File: src/rtl/regfile_write_scheduler_pkg.sv
// Shared core package for the register-file write scheduler.
// Holds the FSM state type and register-file geometry constants.
package regfile_write_scheduler_pkg;

  localparam int REG_CNT    = 32;
  localparam int REG_ADDR_W = 5;

  typedef enum logic {
    ST_INIT = 1'b0,
    ST_RUN  = 1'b1
  } sched_state_e;

endpackage

File: src/rtl/regfile_write_scheduler_arb.sv
// Two-way round-robin arbiter: a lone request always wins, a contended
// request pair is resolved by the pointer (0 selects req[0], 1 selects req[1]).
module rr_arb2 (
  input  logic [1:0] req,
  input  logic       ptr,
  output logic [1:0] gnt
);

  always_comb begin
    gnt = req;
    if (req == 2'b11) begin
      gnt = ptr ? 2'b10 : 2'b01;
    end
  end

endmodule

File: src/rtl/regfile_write_scheduler.sv
// Register-file write scheduler: clears the external RAM after reset, then
// arbitrates two writeback sources onto one RAM write port with read bypass.
module regfile_write_scheduler
  import regfile_write_scheduler_pkg::*;
#(
  parameter int WIDTH = 32
) (
  input  logic                  clk,
  input  logic                  rst_n,
  input  logic                  w0_valid,
  output logic                  w0_ready,
  input  logic [REG_ADDR_W-1:0] w0_addr,
  input  logic [WIDTH-1:0]      w0_data,
  input  logic                  w1_valid,
  output logic                  w1_ready,
  input  logic [REG_ADDR_W-1:0] w1_addr,
  input  logic [WIDTH-1:0]      w1_data,
  input  logic [REG_ADDR_W-1:0] r_addr0,
  input  logic [REG_ADDR_W-1:0] r_addr1,
  input  logic [REG_ADDR_W-1:0] r_addr2,
  output logic [WIDTH-1:0]      r_data0,
  output logic [WIDTH-1:0]      r_data1,
  output logic [WIDTH-1:0]      r_data2,
  output logic [REG_ADDR_W-1:0] ram_addr0,
  output logic [REG_ADDR_W-1:0] ram_addr1,
  output logic [REG_ADDR_W-1:0] ram_addr2,
  output logic [REG_ADDR_W-1:0] ram_addrw,
  output logic [WIDTH-1:0]      ram_din,
  output logic                  ram_wea,
  input  logic [WIDTH-1:0]      ram_dout0,
  input  logic [WIDTH-1:0]      ram_dout1,
  input  logic [WIDTH-1:0]      ram_dout2,
  output logic                  init_done
);

  sched_state_e          state, state_nxt;
  logic [REG_ADDR_W-1:0] sweep_cnt;
  logic                  rr_ptr;
  logic [1:0]            req, gnt;
  logic                  win_vld;
  logic [REG_ADDR_W-1:0] win_addr;
  logic [WIDTH-1:0]      win_data;

  // Requests are masked during the clear sweep so nothing is granted early.
  assign req = (state == ST_RUN) ? {w1_valid, w0_valid} : 2'b00;

  rr_arb2 u_arb (
    .req (req),
    .ptr (rr_ptr),
    .gnt (gnt)
  );

  assign w0_ready  = gnt[0];
  assign w1_ready  = gnt[1];
  assign win_vld   = |gnt;
  assign win_addr  = gnt[1] ? w1_addr : w0_addr;
  assign win_data  = gnt[1] ? w1_data : w0_data;
  assign init_done = (state == ST_RUN);

  always_ff @(posedge clk or negedge rst_n) begin
    if (!rst_n) begin
      state     <= ST_INIT;
      sweep_cnt <= '0;
      rr_ptr    <= 1'b0;
    end else begin
      state <= state_nxt;
      if (state == ST_INIT) begin
        sweep_cnt <= sweep_cnt + 1'b1;
      end
      if (req == 2'b11) begin
        rr_ptr <= ~rr_ptr;
      end
    end
  end

  always_comb begin
    state_nxt = state;
    if (state == ST_INIT && sweep_cnt == REG_ADDR_W'(REG_CNT - 1)) begin
      state_nxt = ST_RUN;
    end
  end

  // Register 0 is hardwired to zero, so granted writes to it are dropped.
  always_comb begin
    ram_wea   = 1'b0;
    ram_addrw = win_addr;
    ram_din   = win_data;
    if (state == ST_INIT) begin
      ram_wea   = 1'b1;
      ram_addrw = sweep_cnt;
      ram_din   = '0;
    end else if (win_vld && win_addr != '0) begin
      ram_wea = 1'b1;
    end
  end

  function automatic logic [WIDTH-1:0] read_port(input logic [REG_ADDR_W-1:0] addr,
                                                 input logic [WIDTH-1:0]      dout);
    logic [WIDTH-1:0] val;
    val = dout;
    if (state == ST_INIT || addr == '0) begin
      val = '0;
    end else if (win_vld && win_addr == addr) begin
      val = win_data;
    end
    return val;
  endfunction

  assign ram_addr0 = r_addr0;
  assign ram_addr1 = r_addr1;
  assign ram_addr2 = r_addr2;
  assign r_data0   = read_port(r_addr0, ram_dout0);
  assign r_data1   = read_port(r_addr1, ram_dout1);
  assign r_data2   = read_port(r_addr2, ram_dout2);

endmodule

File: config.mk
export PLATFORM = ihp-sg13g2
export DESIGN_NAME = regfile_write_scheduler
export DESIGN_NICKNAME = d
export VERILOG_FILES = /design/src/rtl/regfile_write_scheduler_pkg.sv /design/src/rtl/regfile_write_scheduler_arb.sv /design/src/rtl/regfile_write_scheduler.sv
export SDC_FILE = /design/constraint.sdc
export NUM_CORES = 1
export LEC_CHECK = 0
export ABC_AREA = 1
export BUFFER_PORTS_ARGS = -buffer_cell sg13g2_buf_2
export CAP_MARGIN = 40
export CORE_MARGIN = 25
export CORE_UTILIZATION = 47
export DETAILED_ROUTE_END_ITERATION = 8
export PLACE_DENSITY = 0.93
export SYNTH_ARGS = -nofsm -noshare
export SYNTH_HDL_FRONTEND = slang
export SYNTH_SLANG_ARGS = --single-unit
File: constraint.sdc
create_clock -name clk -period 3.1 [get_ports clk]
set_input_delay 0.62 -clock clk [delete_from_list [all_inputs] [get_ports clk]]
set_output_delay 0.62 -clock clk [all_outputs]
set_load 0.01 [all_outputs]
---- Yosys cells after proc, flatten, opt, wreduce, memory -nomap -nowiden ----
Cells that the tools add are included.
storage, ports and cells
  register bits after elaboration ......... 7
  input port bits ......................... 189
  word-level logic and storage cells ...... 39
  output and inout port bits .............. 152
cells by class
  add/sub/neg operators ................... 1
  bitwise operators ....................... 2
  equality and inequality tests ........... 5
  mux-type cells .......................... 15
  reduce and logical (&&, ||, !) cells .... 13
operators with widths
  operator               count
  $mux W32               8
  $eq A5 B5 Y1           3
  $logic_not A5 Y1       3
  $mux W5                2
  $mux W2                3
  $add A5 B1 Y5 const B  1
  $eq A5 B5 Y1 const B   1
  $logic_and A1 B1 Y1    5
  $reduce_bool A5 Y1     1
  $logic_or A1 B1 Y1     3
  $eq A2 B2 Y1 const B   1
  $mux W1                2
  $not A1 Y1             2
  $reduce_or A2 Y1       1

---- Longest topological paths before layout ----
Gate-level depths: netlist of the first run.
  depth after elaboration ................. 8
  gate-level depth with buffers ........... 15
  depth with buffers taken out ............ 13

---- By module ----
From an unflattened synthesis of the first run, not the netlist that was laid out.
unflattened totals
  cell total of the unflattened synthesis .. 762
  area total of the unflattened synthesis .. 6453.8 um^2
modules (own cells, without submodules)
  module                   instances  cells each  area each (um^2)
  regfile_write_scheduler  1          757         6399.4
  rr_arb2                  1          5           54.4

---- Worst setup path before layout of the first run ----
OpenSTA, ideal clock, no wires.
  kind .................................... input to output
  start point ............................. input port w1_valid
  end point ............................... output port r_data1[10]
  setup slack ............................. 843 ps
  arrival ................................. 1637 ps
  stages on the path ...................... 15
  required time ........................... 2480 ps
  path buffers ............................ 4
  cell sequence ........................... nand2_2 inv_4 nand2_2 buf_8 nand2b_1 o21ai_1 buf_2 xnor2_1 nor2_1 buf_2 nand2_2 buf_4 nand2_1 nand2_1 nor2b_1
on the way
  cells in the longest elaborated chain, start to end .. 8
  elaborated cells between the ends (all ways) .. 10
  those cells by class .................... eq/ne (2); mux (6); reduce/logical (2)
RTL lines
  item                 RTL line                           source
  start, declared      regfile_write_scheduler.sv:14      input logic w1_valid,
  $mux W2 *            regfile_write_scheduler.sv:45      assign req = (state == ST_RUN) ? {w1_valid, w0_valid} : 2'b00;
  $eq A2 B2 Y1         regfile_write_scheduler_arb.sv:11  if (req == 2'b11) begin
  $mux W2 *            regfile_write_scheduler_arb.sv:11
  $mux W5              regfile_write_scheduler.sv:56      assign win_addr = gnt[1] ? w1_addr : w0_addr;
  $eq A5 B5 Y1         regfile_write_scheduler.sv:103     end else if (win_vld && win_addr == addr) begin
  $logic_and A1 B1 Y1  regfile_write_scheduler.sv:103
  $mux W32 *           regfile_write_scheduler.sv:103
  $mux W32 *           regfile_write_scheduler.sv:101     if (state == ST_INIT || addr == '0) begin
  end, declared        regfile_write_scheduler.sv:22      output logic [WIDTH-1:0] r_data1,
Every way passes the cells marked *; elsewhere a longest branch is shown, timed or not.

---- Final worst setup path of the first run ----
  start point ............................. input port w1_valid
  end point ............................... output port r_data2[13]
on the way
  cells in the longest elaborated chain, start to end .. 8
  elaborated cells between the ends (all ways) .. 10
  those cells by class .................... eq/ne (2); mux (6); reduce/logical (2)
RTL lines
  item                 RTL line                           source
  $mux W2 *            regfile_write_scheduler.sv:45
  $eq A2 B2 Y1         regfile_write_scheduler_arb.sv:11
  $mux W2 *            regfile_write_scheduler_arb.sv:11
  $mux W5              regfile_write_scheduler.sv:56
  $eq A5 B5 Y1         regfile_write_scheduler.sv:103
  $logic_and A1 B1 Y1  regfile_write_scheduler.sv:103
  $mux W32 *           regfile_write_scheduler.sv:103
  $mux W32 *           regfile_write_scheduler.sv:101
  end, declared        regfile_write_scheduler.sv:23      output logic [WIDTH-1:0] r_data2,
Marked as above.

==> results of run 1 <==
## synthesized netlist by cell type, types with 7 or more instances
cell	instances
dfrbpq_1	7
nand2_1	220
xnor2_1	11
buf_2	7
nand2b_1	39
nor2b_1	96
nand3_1	116
a21oi_1	7
buf_1	51
inv_1	112
nand2_2	7
o21ai_1	36
nor2_1	40
buf_4	9
## logic make-up (layout without fill, tap and decap cells)
group | after synthesis | count (layout)
XOR/XNOR | 12 | 12
buffers and inverters | 181 | 540
AO/OA/AOI/OAI | 44 | 44
AND/OR/NAND/NOR | 530 | 530
flip-flops | 7 | 7
## power groups by stage
stage | registers [uW] | clock network, uW | logic (uW)
after CTS | 133 | 58.4 | 730
after floorplan | 133 | 0 | 385
final | 133 | 58.3 | 738
after global routing | 133 | 63.6 | 806
after detailed placement | 134 | 0 | 727
after global placement | 134 | 0 | 710
## stage by stage
step / instance area (um^2) / util [%]
2_1_floorplan: 6500 / -
3_3_place_gp: 9640 / 72.6
3_5_place_dp: 9650 / 72.6
4_1_cts: 9690 / 73.0
5_1_grt: 9690 / 73.0
6_report: 9690 / 73.0
## cell type report
type	count	area [um^2]	area share, %
clock inverters	1	5.44	0.0561
repair buffers	423	3730	38.5
multi-input cells	586	4950	51.0
flip-flops and latches	7	343	3.54
clock buffers	3	43.5	0.449
inverters	113	621	6.40
## flip-flops by register name, summed over array words and instances, names as in the netlist
register,count
sweep_cnt,5
init_done,1
rr_ptr,1
## final timing paths
check | from | endpoint | slack, ns
min in group asynchronous | rst_n | init_done | 0.70
setup reg to reg | init_done | init_done | 2.05
hold reg to reg | sweep_cnt[0] | sweep_cnt[0] | 0.29
setup / recovery | w1_valid | r_data2[13] | 0.18
hold / removal | sweep_cnt[0] | sweep_cnt[0] | 0.29
max in group asynchronous | rst_n | sweep_cnt[4] | 2.38
## layer usage
layer	vias up	track usage, %	wire length (um)
Metal1	3042	-	-
Metal2	2649	32.9	14300
Metal5	-	0	6
Metal4	2	0.318	1690
Metal3	293	21.8	13500
==> results.cfg, run 1 <==
[timing]
skew_ns = 0.00266
drv_fanout = 0
setup_viol = 0
tns_ns = 0
hold_slack_ns = 0.288
relSlewSlack_pct = 79.7
worstMarginPinSlew_ns = 0.509
period_minus_slack_ns = 2.92
max_freq_mhz = 343
period_share_pct = 94.2
layout_setup_ws_ns = 0.181
rsz0062_at_grt = no
maxSlewViolCount = 0
hold_viol = 0

[clock_tree]
ctsHoldBuffers = 0
cts_tree = done
clock_latency_ns = 0.16
clk_pin_slew_worst_paths_ns = 0.03
numCtsBuffers = 3
clock_path_buffers = 2
postCtsSetupBuffers = 0
h-tree-depth = 1
clock-root-buffer = buf_4
cts_resized = 0
cts.sinks = 7

[synth]
synth-seq-cells = 7
synth_cells = 774
synthSimpleGateAreaFrac_pct = 67.3
yosys_warnings = 1
synthesis.area_mm2 = 0.00650
synthFlopType = dfrbpq_1
synthXorXnorAreaFrac_pct = 2.68
synth_seq_area_share_pct = 5.28
synth.area.mux_share_pct = 0
synth_area_leaders = nand2_1, nand3_1, nor2b_1
synth_top_area_share_pct = 24.6
netlist-cell-type-count = 25
synth_comb_area_leader = simple AND/OR/NAND/NOR gates
synth.avg_cell_area_um2 = 8.40
synth_compound_gate_area_share_pct = 6.17
synth_area_leader_cell = nand2_1
synth_fp_nets = 963

[placement]
portBuffers = 340
place_ws_ns = 0.207
place_inst = 1129
routabilityCongestion = 0.644
dp_hpwl_mm = 26.3

[worst_setup_path]
crit_slowest_cell = o21ai_1
cp_cell_sequence = buf_2, nand2_2, inv_4, nand2_2, o21ai_1, xnor2_1, nor2_1, nand2_2, buf_2, buf_1, nand2_1, nand2_1, nor2b_1, buf_2
slowest_delay_ns = 0.31
critPathArrivalTime_ns = 2.30
worstSetupPathType = input port to output pin
crit_buf_inv = 5
cp.required_ns = 2.48
cp_top_family = simple AND/OR/NAND/NOR gates
start_kind = input port
end_kind = output pin
worstRegToRegCells = 5
crit_fanout = 8
cp.depth = 14

[detailed_routing]
drc = 0
postRouteAntennaNets = 0
dr.pass1.iters = 4
vias = 5986
wl_per_cell_um = 26.1
drt-total-wl_mm = 29.6
drt_iter0_drc = 475
vias_per_cell = 5.28

[global_route]
grt_max_degree = 9
grt_pass1_vias = 5666
antenna_found_initial = 0
globalRouteTotalUtil_pct = 13.5
gr-total-overflow = 0
grt_pass1_wl_mm = 42.5

[floorplan]
die_h_um = 168
io_pins = 341
dieArea_mm2 = 0.0281
rows = 30
core_mm2 = 0.0133
start_util_pct = 48.9
die_w_um = 168
n_tap_cell = 0

[cells_and_area]
fin_nets = 1323
fill_cells = 717
area_growth_syn_to_layout_pct = 49.2
antenna_cells = 0
mostFrequentLayoutCell = buf_2
layout.cells.non_filler = 1133
layout_common_cells = buf_2, nand2_1, nand3_1
layout-drive-gt1-share_pct = 32.0

[power_and_ir_drop]
pwr-share-seq_pct = 14.3
powerDensity_mw_per_mm2 = 95.9
p_sw_share_pct = 50.6
p_total_uw = 929
leakagePower_uw = 0.290
internal_power_uw = 459
switching_power_uw = 470
vdd_drop_max_mv = 3.75
p_comb_share_pct = 79.4
clock_power_share_pct = 6.3

[min_path]
whs_path_depth = 1
hp-class = flop to flop

[outcome]
status = finished, final reports clean

[job]
cap_violations = 0
Power figures use the tool's default switching activity.
==> run 2: changes to the inputs <==
--- a/config.mk
+++ b/config.mk
@@ -14,4 +14,5 @@
 export PLACE_DENSITY = 0.93
 export SYNTH_ARGS = -nofsm -noshare
 export SYNTH_HDL_FRONTEND = slang
+export SYNTH_HIERARCHICAL = 1
 export SYNTH_SLANG_ARGS = --single-unit
==> results.cfg, run 2 <==
[outcome]
status = finished, final reports clean

[cells_and_area]
layout-drive-gt1-share_pct = 34.0
antenna_cells = 0
layout_common_cells = buf_2, nand2_1, nand3_1
mostFrequentLayoutCell = buf_2
largest_reg_flops = 5
fin_nets = 1308
area_growth_syn_to_layout_pct = 49.0
regMostFlops = sweep_cnt

[detailed_routing]
drt_iter0_drc = 493
drc = 0
wl_per_cell_um = 26.6
drt-total-wl_mm = 29.7
vias_per_cell = 5.25
vias = 5868
dr.pass1.iters = 5
postRouteAntennaNets = 0

[worst_setup_path]
slowest_delay_ns = 0.19
worstRegToRegCells = 4
cp.required_ns = 2.48
path_common_cell = nand2_1
worstSetupPathType = input port to output pin
crit_buf_inv = 7
cp_top_family = simple AND/OR/NAND/NOR gates
r2r-start = init_done
crit_fanout = 8
start_kind = input port
rr_endpoint = sweep_cnt[4]
rrSetupSlack_ns = 2.17
critPathArrivalTime_ns = 2.30
crit_start = w1_valid
crit_slowest_cell = and2_1
cp_cell_sequence = buf_2, nand2_1, inv_1, inv_2, a21oi_2, buf_1, nand2_1, nand2_2, xnor2_1, and2_1, nand2_2, buf_4, buf_1, nand2_1, nand2_1, nor2b_1, buf_2
end_kind = output pin
cp.depth = 17

[synth]
synth_seq_area_share_pct = 5.31
synth-seq-cells = 7
synth_cells = 762
synth_fp_nets = 951
synth_area_leader_cell = nand2_1
synth_area_leaders = nand2_1, nand3_1, nor2b_1
synthesis.area_mm2 = 0.00645
synth.most_common_cell = nand2_1
netlist-cell-type-count = 25
synth_commonest_cells = nand2_1, nand3_1, inv_1, nor2b_1, nor2_1
synth_top_area_share_pct = 24.5
yosys_warnings = 4
synthFlopType = dfrbpq_1
synth.avg_cell_area_um2 = 8.47

[floorplan]
rows = 30
start_util_pct = 48.8
die_w_um = 167
die_h_um = 167
dieArea_mm2 = 0.0279
io_pins = 341
core_mm2 = 0.0132
n_tap_cell = 0

[timing]
rsz0062_at_grt = no
period_share_pct = 94.1
drv_fanout = 0
relSlewSlack_pct = 80.9
skew_ns = 0.000318
tns_ns = 0
hold_slack_ns = 0.308
maxSlewViolCount = 0
period_minus_slack_ns = 2.92
setup_viol = 0
max_freq_mhz = 343
hold_viol = 0
worstMarginPinSlew_ns = 0.480

[clock_tree]
numCtsBuffers = 3
clock-root-buffer = buf_4
clk_pin_slew_worst_paths_ns = 0.03
ctsHoldBuffers = 0
cts_tree = done
clock_latency_ns = 0.16
cts.sinks = 7
h-tree-depth = 1
clock_path_buffers = 2

[placement]
routabilityCongestion = 0.659
portBuffers = 340
dp_hpwl_mm = 26.2

[global_route]
gr-total-overflow = 0
grt_max_degree = 9
globalRouteTotalUtil_pct = 13.6
grt_pass1_wl_mm = 42.7
grt_pass1_vias = 5506
antenna_found_initial = 0

[min_path]
whs_path_depth = 1
hp-class = flop to flop
hold-path-endpoint = sweep_cnt[2]
min-delay-start = sweep_cnt[2]

[power_and_ir_drop]
vdd_drop_max_mv = 4.54
powerDensity_mw_per_mm2 = 99.2
leakagePower_uw = 0.286

[job]
cap_violations = 0
run 2: cell count changes after synthesis, moves of 3 or more:
cell	change
buf_2	+16
buf_1	-15
nand2_2	+6
nand3_1	-6
inv_1	-4
nand2b_1	-4
xnor2_1	-4
nor4_1	+3
xor2_1	+3
run 2: cell type report:
cell class              instances  area (um^2)
inverters                     112          624
clock buffers                   3         43.5
repair buffers                420         3720
fillers                       753         3610
multi-input cells             575         4880
flip-flops and latches          7          343
clock inverters                 1         5.44
run 2: per-stage QoR:
stage | utilization (%) | area [um^2] | total power, uW | cells | worst slack [ns]
after floorplan | - | 6450 | 532 | 762 | 0.723
after global placement | 71.9 | 9510 | 861 | 1109 | 0.214
after detailed placement | 71.9 | 9510 | 877 | 1109 | 0.0919
after CTS | 72.3 | 9560 | 940 | 1113 | 0.0848
after global routing | 72.7 | 9620 | 1030 | 1118 | 0.00880
final | 72.7 | 9620 | 954 | 1118 | 0.184
run 2: kinds of logic (layout without fill, tap and decap cells):
logic type	after synthesis	after routing	synth area share, %
DFF	7	7	5.31
AOI/OAI and AO/OA	44	44	6.38
muxes	2	2	0.562
and+or+nand+nor	518	518	66.2
buffers and inverters	180	536	19.1
xor gates and xnor gates	11	11	2.47
run 2: timing repair:
action / 4_1_cts / 5_1_grt
resized for setup: 0 / 4
setup endpoints to repair: 0 / 49
setup buffers: 0 / 5
endpoints found under the hold margin: 0 / 0
run 2: where the power goes:
| part | switching, uW | internal [uW] | total [uW] |
|---|---|---|---|
| combinational | 453 | 305 | 759 |
| clock | 23.2 | 36.3 | 59.7 |
| sequential | 6.44 | 129 | 135 |
| total | 483 | 470 | 954 |
run 2: worst max path at each step:
| stage | to |
|---|---|
| 6_report | r_data1[27] |
| 5_1_grt | r_data0[7] |
| 4_1_cts | r_data0[6] |
| 3_5_place_dp | r_data0[6] |
| 3_3_place_gp | r_data0[17] |
| 2_1_floorplan | r_data0[20] |
run 2: metal layers:
layer	GRT usage [%]	routed length [um]	vias to the layer above
Metal5	0	43	-
Metal2	33.7	14700	2591
Metal4	0.572	1530	7
Metal1	-	-	3000
Metal3	21.4	13400	270
==> run 3: changes to the inputs <==
--- a/config.mk
+++ b/config.mk
@@ -6,7 +6,7 @@
 export NUM_CORES = 1
 export LEC_CHECK = 0
 export ABC_AREA = 1
-export BUFFER_PORTS_ARGS = -buffer_cell sg13g2_buf_2
+export BUFFER_PORTS_ARGS = -buffer_cell sg13g2_buf_4
 export CAP_MARGIN = 40
 export CORE_MARGIN = 25
 export CORE_UTILIZATION = 47
==> constraint.sdc (replaced) <==
create_clock -name clk -period 3.1 [get_ports clk]
set_input_delay 0.62 -clock clk [delete_from_list [all_inputs] [get_ports clk]]
set_output_delay 0.62 -clock clk [all_outputs]
set_load 0.05 [all_outputs]
==> results.cfg, run 3 (synthesized netlist as in run 2, its figures left out) <==
[timing]
drv_fanout = 0
hold_viol = 0
period_minus_slack_ns = 2.96
max_freq_mhz = 338
maxSlewViolCount = 0
setup_viol = 0
skew_ns = 0.00896
relSlewSlack_pct = 85.2
period_share_pct = 95.4
worstMarginPinSlew_ns = 0.372

[min_path]
hp-class = flop to flop

[cells_and_area]
regMostFlops = sweep_cnt
layout_common_cells = buf_4, nand2_1, nand3_1
fin_nets = 1306
fill_cells = 568
antenna_cells = 0
regArea_um2 = 343
multi_input_area_mm2 = 0.00488
area_growth_syn_to_layout_pct = 76.9
layout-drive-gt1-share_pct = 33.4
post-route-util_pct = 86.3
mostFrequentLayoutCell = buf_4
largest_reg_flops = 5

[detailed_routing]
postRouteAntennaNets = 0
vias = 6009
vias_per_cell = 5.38
drc = 0
drt_iter0_drc = 552
drt-total-wl_mm = 31.8
wl_per_cell_um = 28.5
dr.pass1.iters = 5

[power_and_ir_drop]
vdd_drop_max_mv = 2.73
leakagePower_uw = 0.233
powerDensity_mw_per_mm2 = 123
p_total_uw = 1400

[clock_tree]
numCtsBuffers = 3
clock_path_buffers = 2
cts.sinks = 7
h-tree-depth = 1
clk_pin_slew_worst_paths_ns = 0.03
cts_tree = done
clock-root-buffer = buf_4
ctsHoldBuffers = 0
clock_latency_ns = 0.17

[worst_setup_path]
cp.required_ns = 2.48
critPathArrivalTime_ns = 2.34
start_kind = input port
worstSetupPathType = input port to output pin
end_kind = output pin
crit_fanout = 6

[global_route]
antenna_found_initial = 0
gr-total-overflow = 0
grt_pass1_wl_mm = 44.9
grt_pass1_vias = 5725
globalRouteTotalUtil_pct = 14.4
grt_max_degree = 9

[floorplan]
io_pins = 341
die_w_um = 167
start_util_pct = 48.8
rows = 30
n_tap_cell = 0
dieArea_mm2 = 0.0279
core_mm2 = 0.0132
die_h_um = 167

[outcome]
status = finished, final reports clean

[placement]
routabilityCongestion = 0.654
dp_hpwl_mm = 27.7
portBuffers = 340

[job]
cap_violations = 0
## run 3: cell count changes in the layout (fill, tap and decap cells not counted), sizes merged
cell / delta
buf: -2
## run 3: final timing paths
| path | from | to | slack [ns] | cells after the start |
|---|---|---|---|---|
| hold reg to reg | sweep_cnt[2] | sweep_cnt[2] | 0.31 | 1 |
| hold / removal | sweep_cnt[2] | sweep_cnt[2] | 0.31 | 1 |
| setup reg to reg | init_done | sweep_cnt[4] | 2.07 | 4 |
| max in group asynchronous | rst_n | rr_ptr | 2.39 | 1 |
| min in group asynchronous | rst_n | sweep_cnt[1] | 0.68 | 1 |
| setup / recovery | w1_valid | r_data2[30] | 0.14 | 19 |
## run 3: through the flow
step | instance area [um^2] | setup WS [ns] | instances | hold WS, ns | setup TNS (ns)
floorplan | 6450 | 0.323 | 762 | 0.270 | 0
global placement | 11300 | 0.222 | 1106 | 0.291 | 0
detailed placement | 11300 | 0.171 | 1106 | 0.296 | 0
CTS | 11400 | 0.154 | 1110 | 0.309 | 0
global route | 11400 | -0.0422 | 1116 | 0.332 | -0.112
finish | 11400 | 0.143 | 1116 | 0.309 | 0
## run 3: repair_timing
item                                    in CTS  in global routing
resized for setup                            0                  1
endpoints found under the setup margin       0                 34
setup buffers                                0                  6
## run 3: area by class of cell
type | count | area share [%]
clock buffer | 3 | 0.381
multi-input combinational | 575 | 42.7
timing repair buffer | 418 | 48.4
clock inverter | 1 | 0.0477
sequential | 7 | 3.00
inverter | 112 | 5.47
## run 3: critical path, cell delays in order
cell and delay, ns:
buf_4 0.07, nand2_1 0.05, inv_1 0.08, inv_2 0.04, a21oi_2 0.13, buf_1 0.14, nand2_2 0.08, nand2_2 0.08
nand2_1 0.07, nand2_1 0.05, nand2_1 0.06, nor2_2 0.14, nand2_2 0.15, buf_1 0.12, buf_1 0.11, nand2_1 0.06
nand2_1 0.05, nor2b_1 0.09, buf_4 0.15
## run 3: per-layer routing
layer	wire, um	up-vias	GRT usage [%]	part of all wire [%]
Metal4	1970	0	0.143	6.2
Metal1	-	2996	-	-
Metal3	14600	295	23.4	46
Metal2	15300	2718	35.2	48
Metal5	0	-	0	0
## run 3: power by group
| group | switching, uW | internal, uW |
|---|---|---|
| sequential | 6.23 | 129 |
| combinational | 762 | 443 |
| clock | 25.7 | 36.4 |
